$ cat src/rtl/mem_pkg.sv
// Shared encodings for the unified memory port arbiter and its load/store formatter.
package mem_pkg;

    localparam int XLEN = 32;
    localparam int BE_W = XLEN / 8;

    localparam logic [1:0] SZ_B = 2'b00;
    localparam logic [1:0] SZ_H = 2'b01;
    localparam logic [1:0] SZ_W = 2'b10;

    typedef enum logic {
        OWN_IF = 1'b0,
        OWN_D  = 1'b1
    } owner_e;

    typedef enum logic [1:0] {
        IDLE     = 2'd0,
        WAIT_GNT = 2'd1,
        WAIT_RSP = 2'd2
    } state_e;

endpackage

$ cat src/rtl/mem_port_arbiter_lsu_format.sv
// Combinational byte-lane formatting: store enables/replication, misalign detect,
// and load extract with sign/zero extension.
module lsu_format
    import mem_pkg::*;
(
    input  logic [1:0]      st_off,
    input  logic [1:0]      st_size,
    input  logic [XLEN-1:0] st_wdata,
    output logic [BE_W-1:0] st_be,
    output logic [XLEN-1:0] st_wdata_rep,
    output logic            misalign,
    input  logic [1:0]      ld_off,
    input  logic [1:0]      ld_size,
    input  logic            ld_unsigned,
    input  logic [XLEN-1:0] ld_rdata,
    output logic [XLEN-1:0] ld_data
);

    logic [XLEN-1:0] ld_shift;

    always_comb begin
        st_be        = '1;
        st_wdata_rep = st_wdata;
        misalign     = 1'b0;
        case (st_size)
            SZ_B: begin
                st_be        = BE_W'(1) << st_off;
                st_wdata_rep = {4{st_wdata[7:0]}};
            end
            SZ_H: begin
                st_be        = st_off[1] ? 4'b1100 : 4'b0011;
                st_wdata_rep = {2{st_wdata[15:0]}};
                misalign     = st_off[0];
            end
            default: misalign = |st_off;
        endcase
    end

    always_comb begin
        ld_shift = ld_rdata >> {ld_off, 3'b000};
        case (ld_size)
            SZ_B:    ld_data = ld_unsigned ? {{(XLEN-8){1'b0}}, ld_shift[7:0]}
                                           : {{(XLEN-8){ld_shift[7]}}, ld_shift[7:0]};
            SZ_H:    ld_data = ld_unsigned ? {{(XLEN-16){1'b0}}, ld_shift[15:0]}
                                           : {{(XLEN-16){ld_shift[15]}}, ld_shift[15:0]};
            default: ld_data = ld_shift;
        endcase
    end

endmodule

$ cat src/rtl/mem_port_arbiter.sv
// Shares one single-port memory between instruction fetch and the data path,
// one req/gnt/rvalid access outstanding at a time.
//
//   state    | meaning
//   IDLE     | arbitrate; capture winner or reject misaligned data access
//   WAIT_GNT | mem_req high from capture registers until mem_gnt
//   WAIT_RSP | waiting for mem_rvalid; returns valid to the owner
module mem_port_arbiter
    import mem_pkg::*;
(
    input  logic            clk,
    input  logic            rst,
    input  logic            if_req,
    input  logic [XLEN-1:0] if_addr,
    output logic            if_valid,
    output logic [XLEN-1:0] if_rdata,
    input  logic            d_req,
    input  logic            d_we,
    input  logic [XLEN-1:0] d_addr,
    input  logic [XLEN-1:0] d_wdata,
    input  logic [1:0]      d_size,
    input  logic            d_unsigned,
    output logic            d_valid,
    output logic [XLEN-1:0] d_rdata,
    output logic            d_misalign,
    output logic            mem_req,
    output logic            mem_we,
    output logic [XLEN-1:0] mem_addr,
    output logic [BE_W-1:0] mem_be,
    output logic [XLEN-1:0] mem_wdata,
    input  logic            mem_gnt,
    input  logic            mem_rvalid,
    input  logic [XLEN-1:0] mem_rdata,
    output logic            stall
);

    state_e          state;
    owner_e          owner;
    owner_e          last;
    logic [XLEN-1:0] cap_addr;
    logic [XLEN-1:0] cap_wdata;
    logic [BE_W-1:0] cap_be;
    logic [1:0]      cap_size;
    logic            cap_we;
    logic            cap_uns;

    logic [BE_W-1:0] st_be;
    logic [XLEN-1:0] st_wdata_rep;
    logic            d_mis;
    logic [XLEN-1:0] ld_data;

    logic pick_d, pick_if, reject, rsp;

    lsu_format u_fmt (
        .st_off       (d_addr[1:0]),
        .st_size      (d_size),
        .st_wdata     (d_wdata),
        .st_be        (st_be),
        .st_wdata_rep (st_wdata_rep),
        .misalign     (d_mis),
        .ld_off       (cap_addr[1:0]),
        .ld_size      (cap_size),
        .ld_unsigned  (cap_uns),
        .ld_rdata     (mem_rdata),
        .ld_data      (ld_data)
    );

    // On a tie the side that was not served last wins.
    assign pick_d  = d_req & (~if_req | (last == OWN_IF));
    assign pick_if = if_req & ~pick_d;
    assign reject  = (state == IDLE) & pick_d & d_mis;
    assign rsp     = (state == WAIT_RSP) & mem_rvalid;

    assign if_valid   = rsp & (owner == OWN_IF);
    assign if_rdata   = if_valid ? mem_rdata : '0;
    assign d_valid    = (rsp & (owner == OWN_D)) | reject;
    assign d_misalign = reject;
    assign d_rdata    = (rsp & (owner == OWN_D) & ~cap_we) ? ld_data : '0;

    assign mem_req   = (state == WAIT_GNT);
    assign mem_we    = cap_we;
    assign mem_addr  = {cap_addr[XLEN-1:2], 2'b00};
    assign mem_be    = cap_be;
    assign mem_wdata = cap_wdata;

    assign stall = (if_req & ~if_valid) | (d_req & ~d_valid);

    always_ff @(posedge clk or negedge rst) begin
        if (!rst) begin
            state     <= IDLE;
            owner     <= OWN_IF;
            last      <= OWN_D;
            cap_addr  <= '0;
            cap_wdata <= '0;
            cap_be    <= '0;
            cap_size  <= SZ_B;
            cap_we    <= 1'b0;
            cap_uns   <= 1'b0;
        end else begin
            case (state)
                IDLE: begin
                    if (pick_if) begin
                        owner     <= OWN_IF;
                        cap_addr  <= if_addr;
                        cap_wdata <= '0;
                        cap_be    <= '1;
                        cap_size  <= SZ_W;
                        cap_we    <= 1'b0;
                        cap_uns   <= 1'b0;
                        state     <= WAIT_GNT;
                    end else if (pick_d) begin
                        if (d_mis) begin
                            last <= OWN_D;
                        end else begin
                            owner     <= OWN_D;
                            cap_addr  <= d_addr;
                            cap_wdata <= st_wdata_rep;
                            cap_be    <= st_be;
                            cap_size  <= d_size;
                            cap_we    <= d_we;
                            cap_uns   <= d_unsigned;
                            state     <= WAIT_GNT;
                        end
                    end
                end
                WAIT_GNT: begin
                    if (mem_gnt) state <= WAIT_RSP;
                end
                WAIT_RSP: begin
                    if (mem_rvalid) begin
                        last  <= owner;
                        state <= IDLE;
                    end
                end
                default: state <= IDLE;
            endcase
        end
    end

endmodule

$ cat config.mk
export PLATFORM = asap7
export DESIGN_NAME = mem_port_arbiter
export DESIGN_NICKNAME = d
export VERILOG_FILES = /design/src/rtl/mem_pkg.sv /design/src/rtl/mem_port_arbiter_lsu_format.sv /design/src/rtl/mem_port_arbiter.sv
export SDC_FILE = /design/constraint.sdc
export NUM_CORES = 1
export LEC_CHECK = 0
export BUFFER_PORTS_ARGS = -buffer_cell BUFx2_ASAP7_75t_R
export CAP_MARGIN = 10
export CORE_MARGIN = 1.5
export CORE_UTILIZATION = 55
export CORNER = BC
export DETAILED_ROUTE_END_ITERATION = 8
export PLACE_DENSITY = 0.89
export SKIP_LAST_GASP = 1
export SYNTH_ARGS = -nofsm -noshare
export SYNTH_HDL_FRONTEND = slang
export SYNTH_SLANG_ARGS = --single-unit
export TNS_END_PERCENT = 30
$ cat constraint.sdc
# times in ps, capacitances in fF
create_clock -name clk -period 390 [get_ports clk]
set_clock_uncertainty 20 [all_clocks]
set_input_delay 39 -clock clk [delete_from_list [all_inputs] [get_ports clk]]
set_output_delay 39 -clock clk [all_outputs]
set_load 5 [all_outputs]
==> flow_summary.json, run 1 <==
{
  "tightest_slew_ps": 176.6,
  "drc": 0,
  "grt_pass1_vias": 7353,
  "setup_tns_ps": 0,
  "leakage_nw": 62.62,
  "synthDistinctLibCells": 31,
  "timing.rr.end": "mem_wdata[14]",
  "gp_congestion": 0.5795,
  "crit_fanout": 17,
  "min_path_cells": 4,
  "setup_viol": 0,
  "layout-drive-gt1-share_pct": 53.51,
  "io_pins": 276,
  "nNetsFinal": 1218,
  "dp.cells": 1091,
  "syn_inst": 736,
  "cts_inserted_buffers": 9,
  "grt_max_degree": 51,
  "status": "finished, final reports clean",
  "fmax_ghz": 2.715,
  "post_drt_wl_per_cell_um": 2.214,
  "vias_per_cell": 7.158,
  "required_ps": 331,
  "fp.dieW_um": 15.65,
  "track_usage_pct": 12.46,
  "vias": 8418,
  "routed_wl_um": 2604,
  "synthSimpleGateAreaFrac_pct": 16.59,
  "cts.sinks": 76,
  "drtIter0Drc": 272,
  "postCtsHoldBufs": 70,
  "drt_first_pass_iters": 4,
  "cts_resized": 0,
  "cts.htree.levels": 3,
  "cts.clk_slew.worst_paths_ps": 18,
  "rsz0062_at_grt": "false",
  "synth_area_leaders": "DFFASRHQNx1 (33%), AO21x1 (13%), OA211x2 (11%), AND2x2 (7.9%), BUFx2 (7.0%)",
  "timing.final.crit_period_ps": 368.3,
  "power.density_nw_per_um2": 17470,
  "final_antenna_net_count": 0,
  "initial_core_util_pct": 56.28,
  "whs_endpoint": "state[1]",
  "min_path_type": "in -> reg",
  "ys_ff_latch": 76,
  "startpoint_type": "flop",
  "dieArea_um2": 244.8,
  "ys_warn_count": 1,
  "slew-limit-headroom_pct": 44.82,
  "rows": 46,
  "numPortBuffers": 273,
  "die_h_um": 15.65,
  "coreArea_um2": 156.3,
  "syn_to_final_growth_pct": 29.54,
  "clk_latency_ps": 48,
  "worstSetupEndpointType": "primary output",
  "finalHoldViolations": 0,
  "fillerInstances": 812,
  "synth_xor_area_share_pct": 0,
  "avgSynthCellArea_um2": 0.1195,
  "ctsLongestPathBuffers": 2,
  "synth_compound_area_share_pct": 35.88,
  "place_hpwl_um": 1925,
  "r2r_cells": 4,
  "grt-ovfl-total": 0,
  "reg2reg_slack_ps": 126,
  "fin_crit_sh_pct": 94.44,
  "synth_fa_ha_area_share_pct": 0,
  "synth_top_area_cell": "DFFASRHQNx1",
  "diodes": 0,
  "grt_pass1_wl_um": 3936,
  "yosysSeqAreaShare_pct": 32.76,
  "cts_tree": "done",
  "cts_root_buf": "BUFx4",
  "hp-start": "mem_rvalid",
  "synth_comb_area_leader": "compound AO/OA/AOI/OAI gates",
  "synth_top_cell_area_share_pct": 32.76,
  "cts_setup_buffers": 0,
  "final-instance-count-excl-fill": 1176,
  "ir_worst_vdd_v": 0.004719,
  "worstPathArrival_ps": 309,
  "timing.max_cap.violations": 0,
  "final_max_slew_viol_count": 0,
  "worstSetupPathType": "reg -> out",
  "syn-cell-area_um2": 87.95,
  "r2r-start": "state[0]"
}
[how the worst max path moves through the flow]
stage | startpoint | to | slack [ps] | cells after the start
global route | cap_addr[1] | d_rdata[20] | 11 | 5
finish | cap_addr[1] | d_rdata[20] | 22 | 5
detailed placement | cap_addr[1] | d_rdata[17] | 79 | 5
floorplan | cap_addr[1] | d_rdata[21] | 148 | 8
CTS | cap_addr[1] | d_rdata[17] | 24 | 5
global placement | cap_addr[1] | d_rdata[22] | 82 | 5
[where the power goes]
group	total, W	leakage, nW	switching (W)	internal [W]
Combinational	0.00127	52.7	0.000714	0.000559
Sequential	0.000508	8.43	0.0000579	0.000450
Clock	0.000210	1.44	0.000105	0.000105
Total	0.00199	62.6	0.000877	0.00111
[worst max-delay path, cell delays in order, from the launching register on]
cell,delay (ps)
DFFASRHQNx1,64
INVx2,29
AO211x2,33
AND4x1,71
OA31x2,39
BUFx2,20
[state kept, by name, summed over array words and instances, names as in the netlist]
name / cells
cap_addr: 32
cap_size: 2
cap_uns: 1
last: 1
mem_be: 4
mem_wdata: 32
mem_we: 1
owner: 1
state: 2
[kinds of logic after synthesis]
kind of cell / Yosys count
DFF: 76
buffers and inverters: 211
other: 2
AOI/OAI and AO/OA: 283
and+or+nand+nor: 164
[layer usage]
metal  up-vias  track usage [%]  part of all wire, %  routed length (µm)
M7           -                0                    0                   0
M1        3086                -                    -                   -
M5           0            5.047                  7.1                 185
M3         850            23.14                   45                1183
M4         173            5.499                   16                 407
M6           0                0                    0                   0
M2        4309            27.66                   32                 827
[synth_stat cells (all sizes together)]
cell / count
OA21: 8
DFFASRHQN: 76
TIELO: 1
OAI22: 1
AOI22: 9
NOR2: 3
INV: 111
AO221: 7
OR4: 2
AO22: 1
BUF: 100
AO31: 1
OA31: 16
AND4: 3
OR2: 3
OA211: 85
AND2: 79
OR3: 2
AOI21: 15
AO211: 2
AND5: 1
NAND2: 19
NAND3: 2
AND3: 50
AO21: 138
TIEHI: 1
[cell usage in the layout (no fill, tap or decap), drive strengths merged, types with 3 or more instances in the layout]
cell	synthesis	final
AND2	79	79
AOI22	9	9
OA31	16	16
OA211	85	85
NOR2	3	3
AND3	50	50
NAND2	19	19
AOI21	15	15
DFFASRHQN	76	76
TIEHI	1	76
OA21	8	8
INV	111	114
AND4	3	3
BUF	100	369
AO21	138	138
AO221	7	7
OR2	3	3
[cell type report]
type | instances | area, µm² | share of cell area (%)
multi-input cells | 447 | 46.15 | 40.50
clock buffers | 12 | 1.560 | 1.369
tie cells | 78 | 3.412 | 2.995
clock inverters | 3 | 0.2187 | 0.1920
flip-flops and latches | 76 | 28.81 | 25.29
repair buffers | 357 | 26.23 | 23.02
inverters | 111 | 4.870 | 4.274
well taps | 92 | 2.683 | 2.355
[through the flow]
| step | cell area (µm²) | hold WS [ps] | total power, W | utilization, % | setup WS [ps] |
|---|---|---|---|---|---|
| finish | 113.9 | 0.8310 | 0.001990 | 72.91 | 21.68 |
| global route | 113.9 | 0.3766 | 0.002049 | 72.91 | 10.89 |
| CTS | 113.9 | 0.04150 | 0.001986 | 72.91 | 23.90 |
| detailed placement | 107.0 | 28.77 | 0.001765 | 68.50 | 78.53 |
| global placement | 107.0 | 28.33 | 0.001755 | 68.50 | 82.09 |
| floorplan | 91.27 | -6.792 | 0.001581 | - | 147.7 |
Power figures use the tool's default switching activity.
==> run 2: changes to the inputs <==
--- a/config.mk
+++ b/config.mk
@@ -5,13 +5,14 @@
 export SDC_FILE = /design/constraint.sdc
 export NUM_CORES = 1
 export LEC_CHECK = 0
+export ABC_AREA = 1
 export BUFFER_PORTS_ARGS = -buffer_cell BUFx2_ASAP7_75t_R
 export CAP_MARGIN = 10
 export CORE_MARGIN = 1.5
 export CORE_UTILIZATION = 55
 export CORNER = BC
 export DETAILED_ROUTE_END_ITERATION = 8
-export PLACE_DENSITY = 0.89
+export PLACE_DENSITY = 0.88
 export SKIP_LAST_GASP = 1
 export SYNTH_ARGS = -nofsm -noshare
 export SYNTH_HDL_FRONTEND = slang
==> run 2 against run 1 <==
Net effect:
- synthesized cell count increased by 10%
- area after synthesis grew 6.1%
- sequential share of layout area shrank 1.8 points
- global-route usage fell by 0.34 points
- largest power group unchanged
==> flow_summary.json, run 2 <==
{
  "io_pins": 276,
  "setup_tns_ps": 0,
  "required_ps": 331,
  "tightest_slew_ps": 200.9,
  "worstPathArrival_ps": 314,
  "drtIter0Drc": 209,
  "numPortBuffers": 273,
  "grt_pass1_vias": 7592,
  "ys_warn_count": 1,
  "crit_fanout": 27,
  "rsz0062_at_grt": "false",
  "ctsLongestPathBuffers": 2,
  "setup_viol": 0,
  "track_usage_pct": 12.12,
  "cp_cell_sequence": "INVx3 > AOI21x1 > NAND2x1 > AOI21x1 > NOR2x1 > AOI21x1 > BUFx2",
  "min_path_type": "in -> reg",
  "dr_wl_m4_um": 350,
  "syn_inst": 810,
  "startpoint_type": "flop",
  "die_h_um": 16.02,
  "clk_latency_ps": 46,
  "routed_wl_um": 2594,
  "slowest_stage": "DFFASRHQNx1",
  "yosysMostFrequentCell": "NAND2x1",
  "layout-drive-gt1-share_pct": 39.95,
  "gp_congestion": 0.6205,
  "slew-limit-headroom_pct": 37.23,
  "wl_m3_um": 1210,
  "coreArea_um2": 164.5,
  "grt_max_degree": 46,
  "syn-cell-area_um2": 93.30,
  "timing.final.crit_period_ps": 373.5,
  "power.density_nw_per_um2": 17680,
  "cts_tree": "done",
  "worstSetupEndpointType": "primary output",
  "fin_crit_sh_pct": 95.76,
  "final_antenna_net_count": 0,
  "cts_root_buf": "BUFx4",
  "grt-ovfl-total": 0,
  "dieArea_um2": 256.8,
  "drt-m2-wl_um": 827,
  "yosysSeqAreaShare_pct": 30.88,
  "nNetsFinal": 1342,
  "cp_num_buf_inv": 2,
  "syn_to_final_growth_pct": 31.63,
  "leakage_nw": 65.78,
  "final_area_um2": 122.8,
  "diodes": 0,
  "timing.rr.end": "cap_addr[26]",
  "hp-start": "d_wdata[25]",
  "crit_family": "flip-flops",
  "place_hpwl_um": 1969,
  "cts_setup_buffers": 0,
  "ys_ff_latch": 76,
  "drt_first_pass_iters": 4,
  "synthDistinctLibCells": 28,
  "ir_worst_vdd_v": 0.006345,
  "vias": 8202,
  "min_path_cells": 5,
  "async_reset_ff_share_pct": 100.0,
  "post_drt_wl_per_cell_um": 1.991,
  "synth_ff_type": "DFFASRHQNx1",
  "r2r_cells": 7,
  "synth_top_area_cell": "DFFASRHQNx1",
  "r2r-start": "state[0]",
  "status": "finished, final reports clean",
  "cts.sinks": 76,
  "grt_pass1_wl_um": 4004,
  "avgSynthCellArea_um2": 0.1152,
  "cts_inserted_buffers": 9,
  "layout_commonest_cell": "BUFx2",
  "synth_area_leaders": "DFFASRHQNx1 (31%), NAND2x1 (18%), OAI21x1 (9.6%), INVx1 (6.9%), NAND2x2 (5.9%)",
  "timing.max_cap.violations": 0,
  "drc": 0,
  "fp.dieW_um": 16.02,
  "finalHoldViolations": 0,
  "reg2reg_slack_ps": 98,
  "vias_per_cell": 6.295,
  "final-instance-count-excl-fill": 1303,
  "rows": 47,
  "mostFrequentLayoutCells": "BUFx2 (375), NAND2x1 (196), INVx1 (147)",
  "final_max_slew_viol_count": 0,
  "synth_top_cell_area_share_pct": 30.88,
  "place_area_um2": 113.5,
  "whs_endpoint": "mem_wdata[25]",
  "whs_ps": 1.967,
  "crit_top_cell": "AOI21x1",
  "cp_slowest_stage_delay_ps": 78,
  "fin_util_pct": 74.67,
  "fmax_ghz": 2.678,
  "dp.cells": 1186,
  "worstSetupPathType": "reg -> out",
  "initial_core_util_pct": 56.73,
  "ys_top_cells_by_count": "NAND2x1 (196), INVx1 (147), OAI21x1 (77), DFFASRHQNx1 (76), BUFx2 (57)",
  "cts.clk_slew.worst_paths_ps": 17,
  "cts.htree.levels": 3
}
run 2: power by group:
part           internal (W)  leakage [nW]  switching (W)  total, W
logic              0.000506          55.8       0.000891   0.00140
clock network      0.000118          1.60       0.000104  0.000222
registers          0.000457          8.37      0.0000948  0.000551
total               0.00108          65.8        0.00109   0.00217
run 2: cell families (layout without fill, tap and decap cells):
logic type | after synthesis | in the layout | share of synthesized area (%)
and+or+nand+nor | 319 | 319 | 32.83
buffers and inverters | 226 | 549 | 14.38
AOI/OAI and AO/OA | 187 | 187 | 21.82
DFF | 76 | 76 | 30.88
other | 2 | 78 | 0.09376
run 2: what timing repair did:
action,in CTS,in global routing
endpoints found under the hold margin,86,0
hold buffers,101,0
setup endpoints to repair,0,16
gates resized for setup,0,1
run 2: how the worst max path moves through the flow:
stage	slack, ps	to	cells after the start	from
floorplan	142	d_rdata[21]	7	cap_addr[0]
global placement	68	d_rdata[19]	7	cap_addr[1]
detailed placement	62	d_rdata[27]	7	cap_addr[1]
CTS	8	d_rdata[27]	7	cap_addr[1]
global route	2	d_rdata[16]	7	cap_addr[1]
finish	17	d_rdata[27]	7	cap_addr[1]
run 2: area by class of cell:
cell class | count | area, µm²
clock inverter | 2 | 0.1604
clock buffer | 14 | 1.808
inverter | 149 | 6.561
tap | 94 | 2.741
fill | 795 | 41.66
sequential | 76 | 28.81
multi-input combinational | 506 | 51.00
timing repair buffer | 384 | 28.31
tie | 78 | 3.412
run 2: worst register-to-register path, stage delays in order, from the launching register on:
cell and delay (ps):
DFFASRHQNx1 55, NAND2x1 22, INVx1 14, NAND2x1 26, OAI21x1 13, BUFx3 32
NAND2x1 97, NAND2x2 8
run 2: layer usage:
metal	vias to the layer above	share of wire, %	track usage (%)
M1	3134	-	-
M2	4194	32	25.57
M3	697	47	23.42
M4	175	13	4.549
M5	2	7.9	5.936
M6	0	0	0
M7	-	0	0
run 2: stage by stage:
step	total power (W)	worst slack (ps)
final	0.002171	16.54
after global routing	0.002240	2.010
after CTS	0.002164	8.324
after detailed placement	0.001911	61.64
after global placement	0.001900	67.61
after floorplan	0.001738	141.8
==> run 3: changes to the inputs <==
--- a/config.mk
+++ b/config.mk
@@ -9,10 +9,10 @@
 export BUFFER_PORTS_ARGS = -buffer_cell BUFx2_ASAP7_75t_R
 export CAP_MARGIN = 10
 export CORE_MARGIN = 1.5
-export CORE_UTILIZATION = 55
+export CORE_UTILIZATION = 47
 export CORNER = BC
 export DETAILED_ROUTE_END_ITERATION = 8
-export PLACE_DENSITY = 0.88
+export PLACE_DENSITY = 0.82
 export SKIP_LAST_GASP = 1
 export SYNTH_ARGS = -nofsm -noshare
 export SYNTH_HDL_FRONTEND = slang
==> constraint.sdc (replaced) <==
# times in ps, capacitances in fF
create_clock -name clk -period 337 [get_ports clk]
set_clock_uncertainty 20 [all_clocks]
set_input_delay 33.7 -clock clk [delete_from_list [all_inputs] [get_ports clk]]
set_output_delay 33.7 -clock clk [all_outputs]
set_load 5 [all_outputs]
==> run 3 against run 2 <==
Net effect:
- hold slack improved by 0.11 ps
- critical path depth rose by 1
- non-clock buffer count rose by 22
- combinational power rose by 18%
- clock power rose by 4%
- utilization fell by 10 points
- final area rose by 1.5%
- critical endpoint is now d_rdata[23]
- largest power group unchanged
==> flow_summary.json, run 3 (synthesized netlist as in run 2, its figures left out) <==
{
  "routed_wl_um": 2582,
  "min_path_cells": 4,
  "timing.max_cap.violations": 0,
  "nNetsFinal": 1364,
  "slowest_stage": "DFFASRHQNx1",
  "timing.final.crit_period_ps": 322.4,
  "fmax_ghz": 3.102,
  "gp_congestion": 0.5907,
  "fillerInstances": 991,
  "cts_tree": "done",
  "regArea_um2": 28.81,
  "rsz0062_at_grt": "false",
  "reg2reg_slack_ps": 88,
  "status": "finished, final reports clean",
  "fp.dieW_um": 17.09,
  "fin_crit_sh_pct": 95.66,
  "worstSetupEndpointType": "primary output",
  "ctsLongestPathBuffers": 2,
  "initial_core_util_pct": 48.26,
  "required_ps": 283,
  "timing.rr.end": "mem_wdata[17]",
  "place_hpwl_um": 1990,
  "numPortBuffers": 273,
  "cts_inserted_buffers": 9,
  "multi_input_area_um2": 51.00,
  "hp-start": "d_size[0]",
  "post_drt_wl_per_cell_um": 1.937,
  "min_path_type": "in -> reg",
  "grt-ovfl-total": 0,
  "worstPathArrival_ps": 269,
  "cts.clk_slew.worst_paths_ps": 17,
  "die_h_um": 17.09,
  "slew-limit-headroom_pct": 26.54,
  "power.density_nw_per_um2": 20120,
  "grt_pass1_wl_um": 3943,
  "r2r-start": "state[0]",
  "cts.htree.levels": 3,
  "leakage_nw": 66.93,
  "startpoint_type": "flop",
  "whs_endpoint": "cap_size[0]",
  "io_pins": 276,
  "grt_max_degree": 77,
  "final_max_slew_viol_count": 0,
  "layout_commonest_cell": "BUFx2",
  "worstSetupPathType": "reg -> out",
  "crit_fanout": 27,
  "vias": 8235,
  "rows": 51,
  "diodes": 0,
  "cts.sinks": 76,
  "r2r_cells": 7,
  "track_usage_pct": 10.53,
  "drtIter0Drc": 135,
  "drc": 0,
  "finalHoldViolations": 0,
  "crit_top_cell": "AOI21x1",
  "setup_tns_ps": 0,
  "final_antenna_net_count": 0,
  "mostFrequentLayoutCells": "BUFx2 (390), NAND2x1 (196), INVx1 (147)",
  "drt_first_pass_iters": 3,
  "grt_pass1_vias": 7893,
  "tightest_slew_ps": 235.1,
  "layout-drive-gt1-share_pct": 41.02,
  "cts_root_buf": "BUFx4",
  "syn_to_final_growth_pct": 33.63,
  "cp_slowest_stage_delay_ps": 49,
  "cp_cell_sequence": "INVx3 > AOI21x1 > NAND2x1 > AOI21x1 > NOR2x1 > BUFx6f > AOI21x1 > BUFx2",
  "setup_viol": 0,
  "coreArea_um2": 193.3,
  "fin_util_pct": 64.49,
  "dieArea_um2": 292.0,
  "vias_per_cell": 6.178,
  "ir_worst_vdd_v": 0.007207,
  "clk_latency_ps": 46
}
[run 3: cell types whose count changed in the layout (fill, tap and decap cells not counted)]
cell,previous run,this run
BUFx2,375,390
BUFx3,7,12
BUFx6f,3,6
BUFx12,2,1
BUFx8,2,1
INVx3,2,3
[run 3: area by class of cell]
| cell class | count | area share [%] |
|---|---|---|
| multi-input cells | 506 | 40.91 |
| repair buffers | 406 | 24.23 |
| flip-flops and latches | 76 | 23.11 |
| inverters | 149 | 5.263 |
| tie cells | 78 | 2.737 |
| well taps | 102 | 2.386 |
| clock buffers | 13 | 1.181 |
| clock inverters | 3 | 0.1871 |
[run 3: repair_timing]
| item | in CTS | in global routing |
|---|---|---|
| hold endpoints to repair | 145 | 2 |
| gates resized for setup | 0 | 1 |
| gates cloned | 0 | 0 |
| setup endpoints to repair | 8 | 8 |
| setup buffers | 2 | 0 |
| hold buffers | 113 | 2 |
[run 3: layer usage]
layer	up-vias	wire (µm)	GRT usage (%)
M1	3178	-	-
M4	159	345	4.174
M5	2	174	3.901
M6	0	0	0
M7	-	0	0
M2	4278	846	21.76
M3	618	1216	21.54
[run 3: power breakdown]
part / internal [W] / switching [W] / total, W
combinational: 0.000601 / 0.00105 / 0.00165
sequential: 0.000529 / 0.0000954 / 0.000624
clock: 0.000109 / 0.000121 / 0.000230
total: 0.00124 / 0.00127 / 0.00251
[run 3: how the worst max path moves through the flow]
stage | startpoint | end | slack, ps
4_1_cts | cap_addr[1] | d_rdata[24] | 9
6_report | cap_addr[1] | d_rdata[23] | 15
3_5_place_dp | cap_addr[0] | d_rdata[24] | 41
3_3_place_gp | cap_addr[0] | d_rdata[23] | 48
2_1_floorplan | cap_addr[0] | d_rdata[21] | 94
5_1_grt | cap_addr[1] | d_rdata[24] | 4
[run 3: worst max-delay path, delay by kind of cell (launching register included)]
family                 cells  cell delay [ps]
AOI/OAI and AO/OA          3               34
and+or+nand+nor            2               51
buffers and inverters      3               80
DFF                        1               49
[run 3: metrics by stage]
stage	setup WS (ps)	hold slack (ps)	total power [W]	std cells	area (µm²)
2_1_floorplan	94.11	-12.09	0.002011	886	96.62
3_3_place_gp	47.87	17.83	0.002215	1200	114.3
3_5_place_dp	41.28	18.06	0.002226	1200	114.3
4_1_cts	8.966	0.9864	0.002507	1331	124.5
5_1_grt	3.717	0.3919	0.002592	1333	124.7
6_report	14.62	2.081	0.002508	1333	124.7
